<file path="config.mk">
export PLATFORM = asap7
export DESIGN_NAME = imm_ext_queue
export DESIGN_NICKNAME = d
export VERILOG_FILES = /design/src/rtl/imm_ext_queue.sv
export SDC_FILE = /design/constraint.sdc
export NUM_CORES = 1
export LEC_CHECK = 0
export BUFFER_PORTS_ARGS = -buffer_cell BUFx2_ASAP7_75t_R
export CORE_MARGIN = 1
export CORE_UTILIZATION = 35
export CORNER = TC
export CTS_BUF_LIST = BUFx4_ASAP7_75t_R
export DETAILED_ROUTE_END_ITERATION = 10
export PLACE_DENSITY_LB_ADDON = 0.2
export REMOVE_ABC_BUFFERS = 1
export SYNTH_ARGS = -nofsm -noshare
export SYNTH_HDL_FRONTEND = slang
export SYNTH_SLANG_ARGS = --single-unit
</file>
<file path="constraint.sdc">
# times in ps, capacitances in fF
create_clock -name clk -period 327 [get_ports clk]
set_clock_uncertainty 5 [all_clocks]
set_input_delay 65.4 -clock clk [delete_from_list [all_inputs] [get_ports clk]]
set_output_delay 65.4 -clock clk [all_outputs]
set_load 2 [all_outputs]
</file>
<file path="src/rtl/imm_ext_queue.sv">
// Multi-mode immediate extender (sign/zero/upper/branch) feeding a DEPTH-entry valid/ready queue.
// Optional same-cycle bypass when empty is enabled by defining IMM_EXT_BYPASS_EN.
module imm_ext_queue #(
  parameter int unsigned IN_W  = 16,
  parameter int unsigned OUT_W = 32,
  parameter int unsigned DEPTH = 2
) (
  input  logic                       clk,
  input  logic                       rst_n,
  input  logic                       in_valid,
  output logic                       in_ready,
  input  logic [IN_W-1:0]            in_imm,
  input  logic [1:0]                 in_mode,
  input  logic                       flush,
  output logic                       out_valid,
  input  logic                       out_ready,
  output logic [OUT_W-1:0]           out_imm,
  output logic                       out_neg,
  output logic [$clog2(DEPTH):0]     count
);

  localparam int unsigned PtrW = $clog2(DEPTH);
  localparam int unsigned CntW = PtrW + 1;
  localparam int unsigned ExtW = OUT_W - IN_W;

  logic [OUT_W-1:0] mem_q [DEPTH];
  logic [PtrW-1:0]  wr_ptr_q, wr_ptr_d;
  logic [PtrW-1:0]  rd_ptr_q, rd_ptr_d;
  logic [CntW-1:0]  count_q, count_d;

  logic [OUT_W-1:0] sext, ext_imm;
  logic             empty, full;
  logic             bypass, push, pop;

  always_comb begin
    sext = {{ExtW{in_imm[IN_W-1]}}, in_imm};
    ext_imm = '0;
    unique case (in_mode)
      2'b00: ext_imm = sext;
      2'b01: ext_imm = {{ExtW{1'b0}}, in_imm};
      2'b10: ext_imm = {in_imm, {ExtW{1'b0}}};
      2'b11: ext_imm = {sext[OUT_W-3:0], 2'b00};
      default: ext_imm = '0;
    endcase
  end

  assign empty = (count_q == '0);
  assign full  = (count_q == CntW'(DEPTH));

`ifdef IMM_EXT_BYPASS_EN
  // Empty queue with a ready consumer: hand the input straight through, never store it.
  assign bypass = empty & in_valid & out_ready & ~flush;
`else
  assign bypass = 1'b0;
`endif

  assign in_ready = ~full;
  assign push     = in_valid & ~full & ~bypass;
  assign pop      = ~empty & out_ready;

  always_comb begin
    wr_ptr_d = wr_ptr_q;
    rd_ptr_d = rd_ptr_q;
    count_d  = count_q;
    if (flush) begin
      wr_ptr_d = '0;
      rd_ptr_d = '0;
      count_d  = '0;
    end else begin
      if (push) wr_ptr_d = wr_ptr_q + 1'b1;
      if (pop)  rd_ptr_d = rd_ptr_q + 1'b1;
      if (push && !pop)      count_d = count_q + 1'b1;
      else if (pop && !push) count_d = count_q - 1'b1;
    end
  end

  always_ff @(posedge clk or negedge rst_n) begin
    if (!rst_n) begin
      wr_ptr_q <= '0;
      rd_ptr_q <= '0;
      count_q  <= '0;
    end else begin
      wr_ptr_q <= wr_ptr_d;
      rd_ptr_q <= rd_ptr_d;
      count_q  <= count_d;
    end
  end

  // Storage needs no reset; occupancy alone decides what is visible.
  always_ff @(posedge clk) begin
    if (push && !flush) mem_q[wr_ptr_q] <= ext_imm;
  end

  always_comb begin
    out_valid = ~empty | bypass;
    if (bypass)      out_imm = ext_imm;
    else if (!empty) out_imm = mem_q[rd_ptr_q];
    else             out_imm = '0;
  end

  assign out_neg = out_imm[OUT_W-1];
  assign count   = count_q;

endmodule

</file>
**After elaboration in Yosys (flattened, before gate mapping)**

Memory sizes are Yosys's and may differ from the RTL's.
Index checks and enable logic that the tools add are counted.

- Output and inout bits: 37
- Logic and storage cells: 38
- Latch bits: 0
- Memories: 1
- ROM bits: 0
- Register bits: 4
- Bits in writable memories: 64
- Input port bits: 23

Memories:

| memory | depth | bits a word | rd ports | clocked after memory_dff | write ports | line | RTL |
|---|---|---|---|---|---|---|---|
| mem_q | 2 | 32 | 1 | 0 | 1 | 26 | `logic [OUT_W-1:0] mem_q [DEPTH];` |

- Order comparisons: 0
- Shift operators: 0
- $mul: 0
- $add $sub $neg: 4
- Bitwise operators: 4
- Divide/modulo/power cells: 0
- Eq/ne operators: 4
- Muxes and demuxes: 11
- Reduce and logical (&&, ||, !) cells: 11

Operators with widths:

| cell | count |
|---|---|
| 32-bit one-hot mux with 4 select lines | 1 |
| 32-bit 2-to-1 mux | 1 |
| 2-bit == test, second input constant | 3 |
| 1-bit 2-to-1 mux | 6 |
| 2-bit 2-to-1 mux | 3 |
| 2-bit logical NOT | 2 |
| 2-bit nonzero test | 2 |
| 1-bit logical AND | 3 |
| 1-bit logical NOT | 3 |
| 3-bit nonzero test | 1 |
| 1-bit adder, second input constant | 2 |
| 2-bit by 1-bit adder with 2-bit output, second input constant | 1 |
| 1-bit AND | 2 |
| 2-bit by 1-bit == test with 1-bit output, second input constant | 1 |
| 1-bit inverter | 2 |
| 2-bit by 1-bit subtractor with 2-bit output, second input constant | 1 |

**Longest topological paths before layout**

Gate-level depths: netlist (run 1).

- Depth in word-level cells: 8
- Depth in mapped cells: 7
- Gate-level depth less buffers: 4

**Least setup slack after synthesis (run 1)**

OpenSTA, ideal clock, no wires.

- Path kind: register -> output
- From: reg rd_ptr_q
- To: out out_imm[10]
- Cell stages (with the launch flop): 5
- Slack: 64.4 ps
- Buffers on the path: 2
- Arrival time: 192.2 ps
- Data required time: 256.6 ps
- Path through: DFFASRHQNx1 > BUFx2 > BUFx2 > NAND2x1 > OA211x2

- Longest elaborated chain between the ends: 2

Ends and longest elaborated chain:

| item | line | RTL |
|---|---|---|
| start, declared | 28 | `logic [PtrW-1:0] rd_ptr_q, rd_ptr_d;` |
| start signal, assigned | 84 | `rd_ptr_q <= rd_ptr_d;` |
| memory 2 x 32 bit | n/a |  |
| 32-bit 2-to-1 mux | 97 | `else if (!empty) out_imm = mem_q[rd_ptr_q];` |
| end, declared | 17 | `output logic [OUT_W-1:0] out_imm,` |

Every way passes these cells.

**Worst setup path in the final report (run 1)**

- From: reg rd_ptr_q
- To: out out_imm[15]

Same word-level chain as after synthesis.

==> impl_metrics.json, run 1 <==
{
  "status": "complete, but fails checks",
  "violations": "setup timing",
  "avgSynthCellArea_um2": 0.121,
  "yosys-top-cells-area": "DFFHQNx1, AO21x1, OA21x2, OA211x2, NAND2x1",
  "post-place-ws_ps": 43.6,
  "wirelength_um": 1200,
  "max-slew-margin-rel": 0.652,
  "cts_max_level": 3,
  "max_stage_delay_ps": 61,
  "yosysTopAreaCell": "DFFHQNx1",
  "yosysWarningCount": 1,
  "drcViolationCount": 0,
  "drv_slew": 0,
  "grt_pass1_wl_um": 1850,
  "cts_tree": "done",
  "die_w_um": 14.1,
  "synth_top_area_share": 0.362,
  "io_buffers": 59,
  "vdd_drop_max_v": 0.00310,
  "finalHoldViolCount": 0,
  "synthCells": 425,
  "dp_hpwl_um": 703,
  "initial_utilization": 0.359,
  "cp.required_ps": 257,
  "cp_slowest_cell": "DFFASRHQNx1",
  "die-area_um2": 200,
  "finalCriticalPeriod_ps": 327,
  "ys_seq_area_frac": 0.391,
  "nFillCells": 768,
  "fin_crit_sh": 1.00,
  "maxCapViolCount": 0,
  "clockBufferDepth": 2,
  "power_density_nw_per_um2": 14400,
  "vias_per_cell": 6.73,
  "async_reset_ff_frac": 0.0588,
  "fmax_ghz": 3.06,
  "crit_arrival_ps": 257,
  "drive_above_1_share": 0.425,
  "hold_path.class": "in -> async",
  "ys_types": 21,
  "crit_buf_inv": 3,
  "syn_area_um2": 51.6,
  "critPathMaxFanout": 13,
  "rows": 44,
  "diodes": 0,
  "num_io_pins": 60,
  "crit_family": "buffers and inverters",
  "crit_path_end_kind": "output pin",
  "syn_to_final_growth_pct": 14.9,
  "clk_latency_ps": 61,
  "p_leak_nw": 48.8,
  "final-setup-viol-count": 1,
  "grt_pass1_vias": 3678,
  "fp.dieH_um": 14.1,
  "worst_pin_slew_ps": 111,
  "critPathKind": "reg -> out",
  "cts_num_sinks": 68,
  "timing.hold.ws_ps": 18.5,
  "fin_nets": 502,
  "cp.depth": 5,
  "setup_slack_ps": -0.0277,
  "path_cells": "BUFx6f, BUFx16f, NAND2x1, OA211x2, BUFx2",
  "startpoint_type": "register",
  "rsz0062_at_grt": "true",
  "worstRegToRegCells": 6,
  "grt_start_max_net_pins": 65,
  "synth_common_cells": "AO21x1, INVx1, DFFHQNx1",
  "coreArea_um2": 144,
  "root_buffer": "BUFx4",
  "cts_buffers": 9,
  "gr-usage-all-layers": 0.0750,
  "vias": 3825,
  "ant_nets": 0,
  "wl_per_cell_um": 2.11,
  "clk_pin_slew_ps": 21,
  "overflow": 0,
  "drtIter0Drc": 71,
  "yosys_register_bits": 68,
  "synthFlopType": "DFFHQNx1",
  "place_congestion": 0.517,
  "drtPass1Iterations": 4,
  "yosysMostFrequentCell": "AO21x1"
}
## logic make-up after synthesis
logic type | count (synthesis) | synth area share
AND/OR/NAND/NOR | 53 | 0.0936
XOR/XNOR | 2 | 0.00622
other | 1 | 0.000848
AO/OA/AOI/OAI | 195 | 0.382
buffers and inverters | 106 | 0.126
flip-flops | 68 | 0.391
## timing repair
action | CTS | global route
pin swaps | 0 | 6
endpoints found under the setup margin | 33 | 33
resized for setup | 10 | 24
cloned | 2 | 0
setup buffers | 3 | 0
endpoints found under the hold margin | 4 | 4
hold buffers | 1 | 1
## worst min-delay path, delay by kind of cell
family,cells,cell delay (ps)
buf+inv,3,50
## where the power goes
| group | switching [mW] | internal [mW] |
|---|---|---|
| logic | 0.139 | 0.180 |
| clock network | 0.0775 | 0.0610 |
| registers | 0.0342 | 0.359 |
| total | 0.250 | 0.600 |
## layout by cell type, fill, tap and decap left out, types with 7 or more instances in the layout
cell type	n
BUFx6f	9
BUFx4	11
NAND2x1	28
NAND2x2	8
BUFx3	12
AO21x1	82
BUFx2	52
AND2x2	7
DFFHQNx1	64
AO22x1	14
OA211x2	34
OA21x2	60
INVx1	69
## worst paths after layout
path                         startpoint      endpoint  slack, ps
min in group clk                  flush      count[1]         29
max                            rd_ptr_q   out_imm[15]      -0.03
max in group asynchronous         rst_n      rd_ptr_q        284
min reg2reg                mem_q[1][31]  mem_q[1][31]         49
max reg2reg                    count[0]  mem_q[0][12]         52
min                               rst_n      count[1]         19
## per-stage QoR
stage	std cells	util	instance area (um2)	power, mW	setup TNS (ps)
global placement	549	0.391	56.2	0.703	0
global route	568	0.412	59.2	0.882	-130
floorplan	392	-	48.3	0.648	-9452
CTS	567	0.405	58.1	0.844	0
finish	568	0.412	59.2	0.850	-0.0277
detailed placement	549	0.391	56.2	0.706	0
## metal layers
layer	track usage	up-vias	wire length [um]
M6	0	0	0
M7	0	-	0
M4	0.0234	36	90
M1	-	1528	-
M5	0.0216	0	36
M3	0.144	182	554
M2	0.177	2079	516
## flip-flops by register name, summed over array words and instances (netlist names)
register and cells:
mem_q 64, wr_ptr_q 1, rd_ptr_q 1, count 2
## layout make-up
class | instances | area, um2 | share of cell area
clock inverter | 1 | 0.0583 | 0.000985
tap | 88 | 2.57 | 0.0433
sequential | 68 | 20.2 | 0.341
multi-input combinational | 250 | 25.3 | 0.427
tie | 4 | 0.175 | 0.00295
inverter | 70 | 3.12 | 0.0527
clock buffer | 11 | 1.12 | 0.0190
timing repair buffer | 76 | 6.71 | 0.113
(Power assumes the default switching activity.)
==> run 2: changes to the inputs <==
--- a/config.mk
+++ b/config.mk
@@ -16,3 +16,4 @@
 export SYNTH_ARGS = -nofsm -noshare
 export SYNTH_HDL_FRONTEND = slang
 export SYNTH_SLANG_ARGS = --single-unit
+export TNS_END_PERCENT = 10
==> impl_metrics.json, run 2 (synthesized netlist as in run 1, its figures left out) <==
{
  "largest_reg_flops": 64,
  "crit_family": "buffers and inverters",
  "drtPass1Iterations": 4,
  "place_congestion": 0.517,
  "setup_slack_ps": -0.138,
  "post-place-ws_ps": 43.6,
  "critPathKind": "reg -> out",
  "cts_max_level": 3,
  "finalHoldViolCount": 0,
  "critPathMaxFanout": 13,
  "placed_cell_area_um2": 56.2,
  "final_util": 0.412,
  "cts_tree": "done",
  "status": "complete, but fails checks",
  "worst_pin_slew_ps": 119,
  "largest_register": "mem_q",
  "crit_path_end_kind": "output pin",
  "final_common_cell": "AO21x1",
  "diodes": 0,
  "gr-usage-all-layers": 0.0750,
  "overflow": 0,
  "crit_arrival_ps": 257,
  "max_stage_delay_ps": 61,
  "layout_common_cells": "AO21x1, INVx1, DFFHQNx1, OA21x2, BUFx2",
  "regArea_um2": 20.2,
  "power_density_nw_per_um2": 14400,
  "fin_nets": 502,
  "ant_nets": 0,
  "maxCapViolCount": 0,
  "cp.required_ps": 257,
  "drv_slew": 0,
  "dp_cells": 549,
  "final_cell_area_um2": 59.2,
  "vias_per_cell": 6.74,
  "path_cells": "BUFx6f, BUFx16f, NAND2x1, OA211x2, BUFx2",
  "clk_latency_ps": 61,
  "io_buffers": 59,
  "tns_ps": -0.138,
  "die-area_um2": 200,
  "clk_pin_slew_ps": 21,
  "dp_hpwl_um": 703,
  "cp_slowest_cell": "DFFASRHQNx1",
  "multi_input_area_um2": 25.3,
  "nFillCells": 769,
  "coreArea_um2": 144,
  "initial_utilization": 0.359,
  "stdcell_count": 568,
  "crit_buf_inv": 3,
  "fin_crit_sh": 1.00,
  "clockBufferDepth": 2,
  "cts_buffers": 9,
  "startpoint_type": "register",
  "fmax_ghz": 3.06,
  "syn_to_final_growth_pct": 14.8,
  "grt_start_max_net_pins": 65,
  "vias": 3831,
  "root_buffer": "BUFx4",
  "wl_per_cell_um": 2.11,
  "totalPowerFinal_uw": 850,
  "wirelength_um": 1200,
  "drtIter0Drc": 62,
  "rows": 44,
  "grt_pass1_vias": 3678,
  "die_w_um": 14.1,
  "max-slew-margin-rel": 0.627,
  "vdd_drop_max_v": 0.00310,
  "rsz0062_at_grt": "true",
  "grt_pass1_wl_um": 1850,
  "final-setup-viol-count": 1,
  "drcViolationCount": 0,
  "violations": "setup timing",
  "p_leak_nw": 48.8,
  "timing.hold.ws_ps": 18.6,
  "num_io_pins": 60,
  "hold_path.class": "in -> async",
  "fp.dieH_um": 14.1,
  "cts_num_sinks": 68,
  "drive_above_1_share": 0.425,
  "finalCriticalPeriod_ps": 327
}
[run 2: tightest hold or removal path, stage by stage]
cell	delay (ps)
BUFx2	13
BUFx2	15
BUFx2	21
[run 2: repair_timing]
action,CTS,global route
cloned,2,0
endpoints found under the setup margin,33,33
pin swaps,0,7
hold buffers,1,1
endpoints found under the hold margin,4,4
gates resized for setup,10,23
setup buffers,3,0
[run 2: metal layers]
metal / wire length, um / track usage / share of wire
M2: 517 / 0.177 / 0.43
M3: 553 / 0.144 / 0.46
M4: 91 / 0.0234 / 0.076
M5: 36 / 0.0216 / 0.030
M6: 0 / 0 / 0
M7: 0 / 0 / 0
[run 2: path summary, 6_finish.rpt]
kind / from / end / slack (ps) / cells past startpoint
max: rd_ptr_q / out_imm[15] / -0.1 / 5
min: rst_n / count[1] / 19 / 3
max reg2reg: count[0] / mem_q[0][12] / 48 / 6
min reg2reg: mem_q[1][31] / mem_q[1][31] / 49 / 1
max in group asynchronous: rst_n / rd_ptr_q / 284 / 3
min in group clk: flush / count[1] / 29 / 3
[run 2: layout make-up]
class	count	share of cell area
multi-input cells	250	0.427
inverters	70	0.0527
tie cells	4	0.00295
well taps	88	0.0433
flip-flops and latches	68	0.341
clock buffers	11	0.0190
clock inverters	1	0.000985
repair buffers	76	0.113
[run 2: where the power goes]
part	switching, mW	internal [mW]	total (mW)
logic	0.139	0.180	0.318
registers	0.0342	0.359	0.393
clock network	0.0772	0.0610	0.138
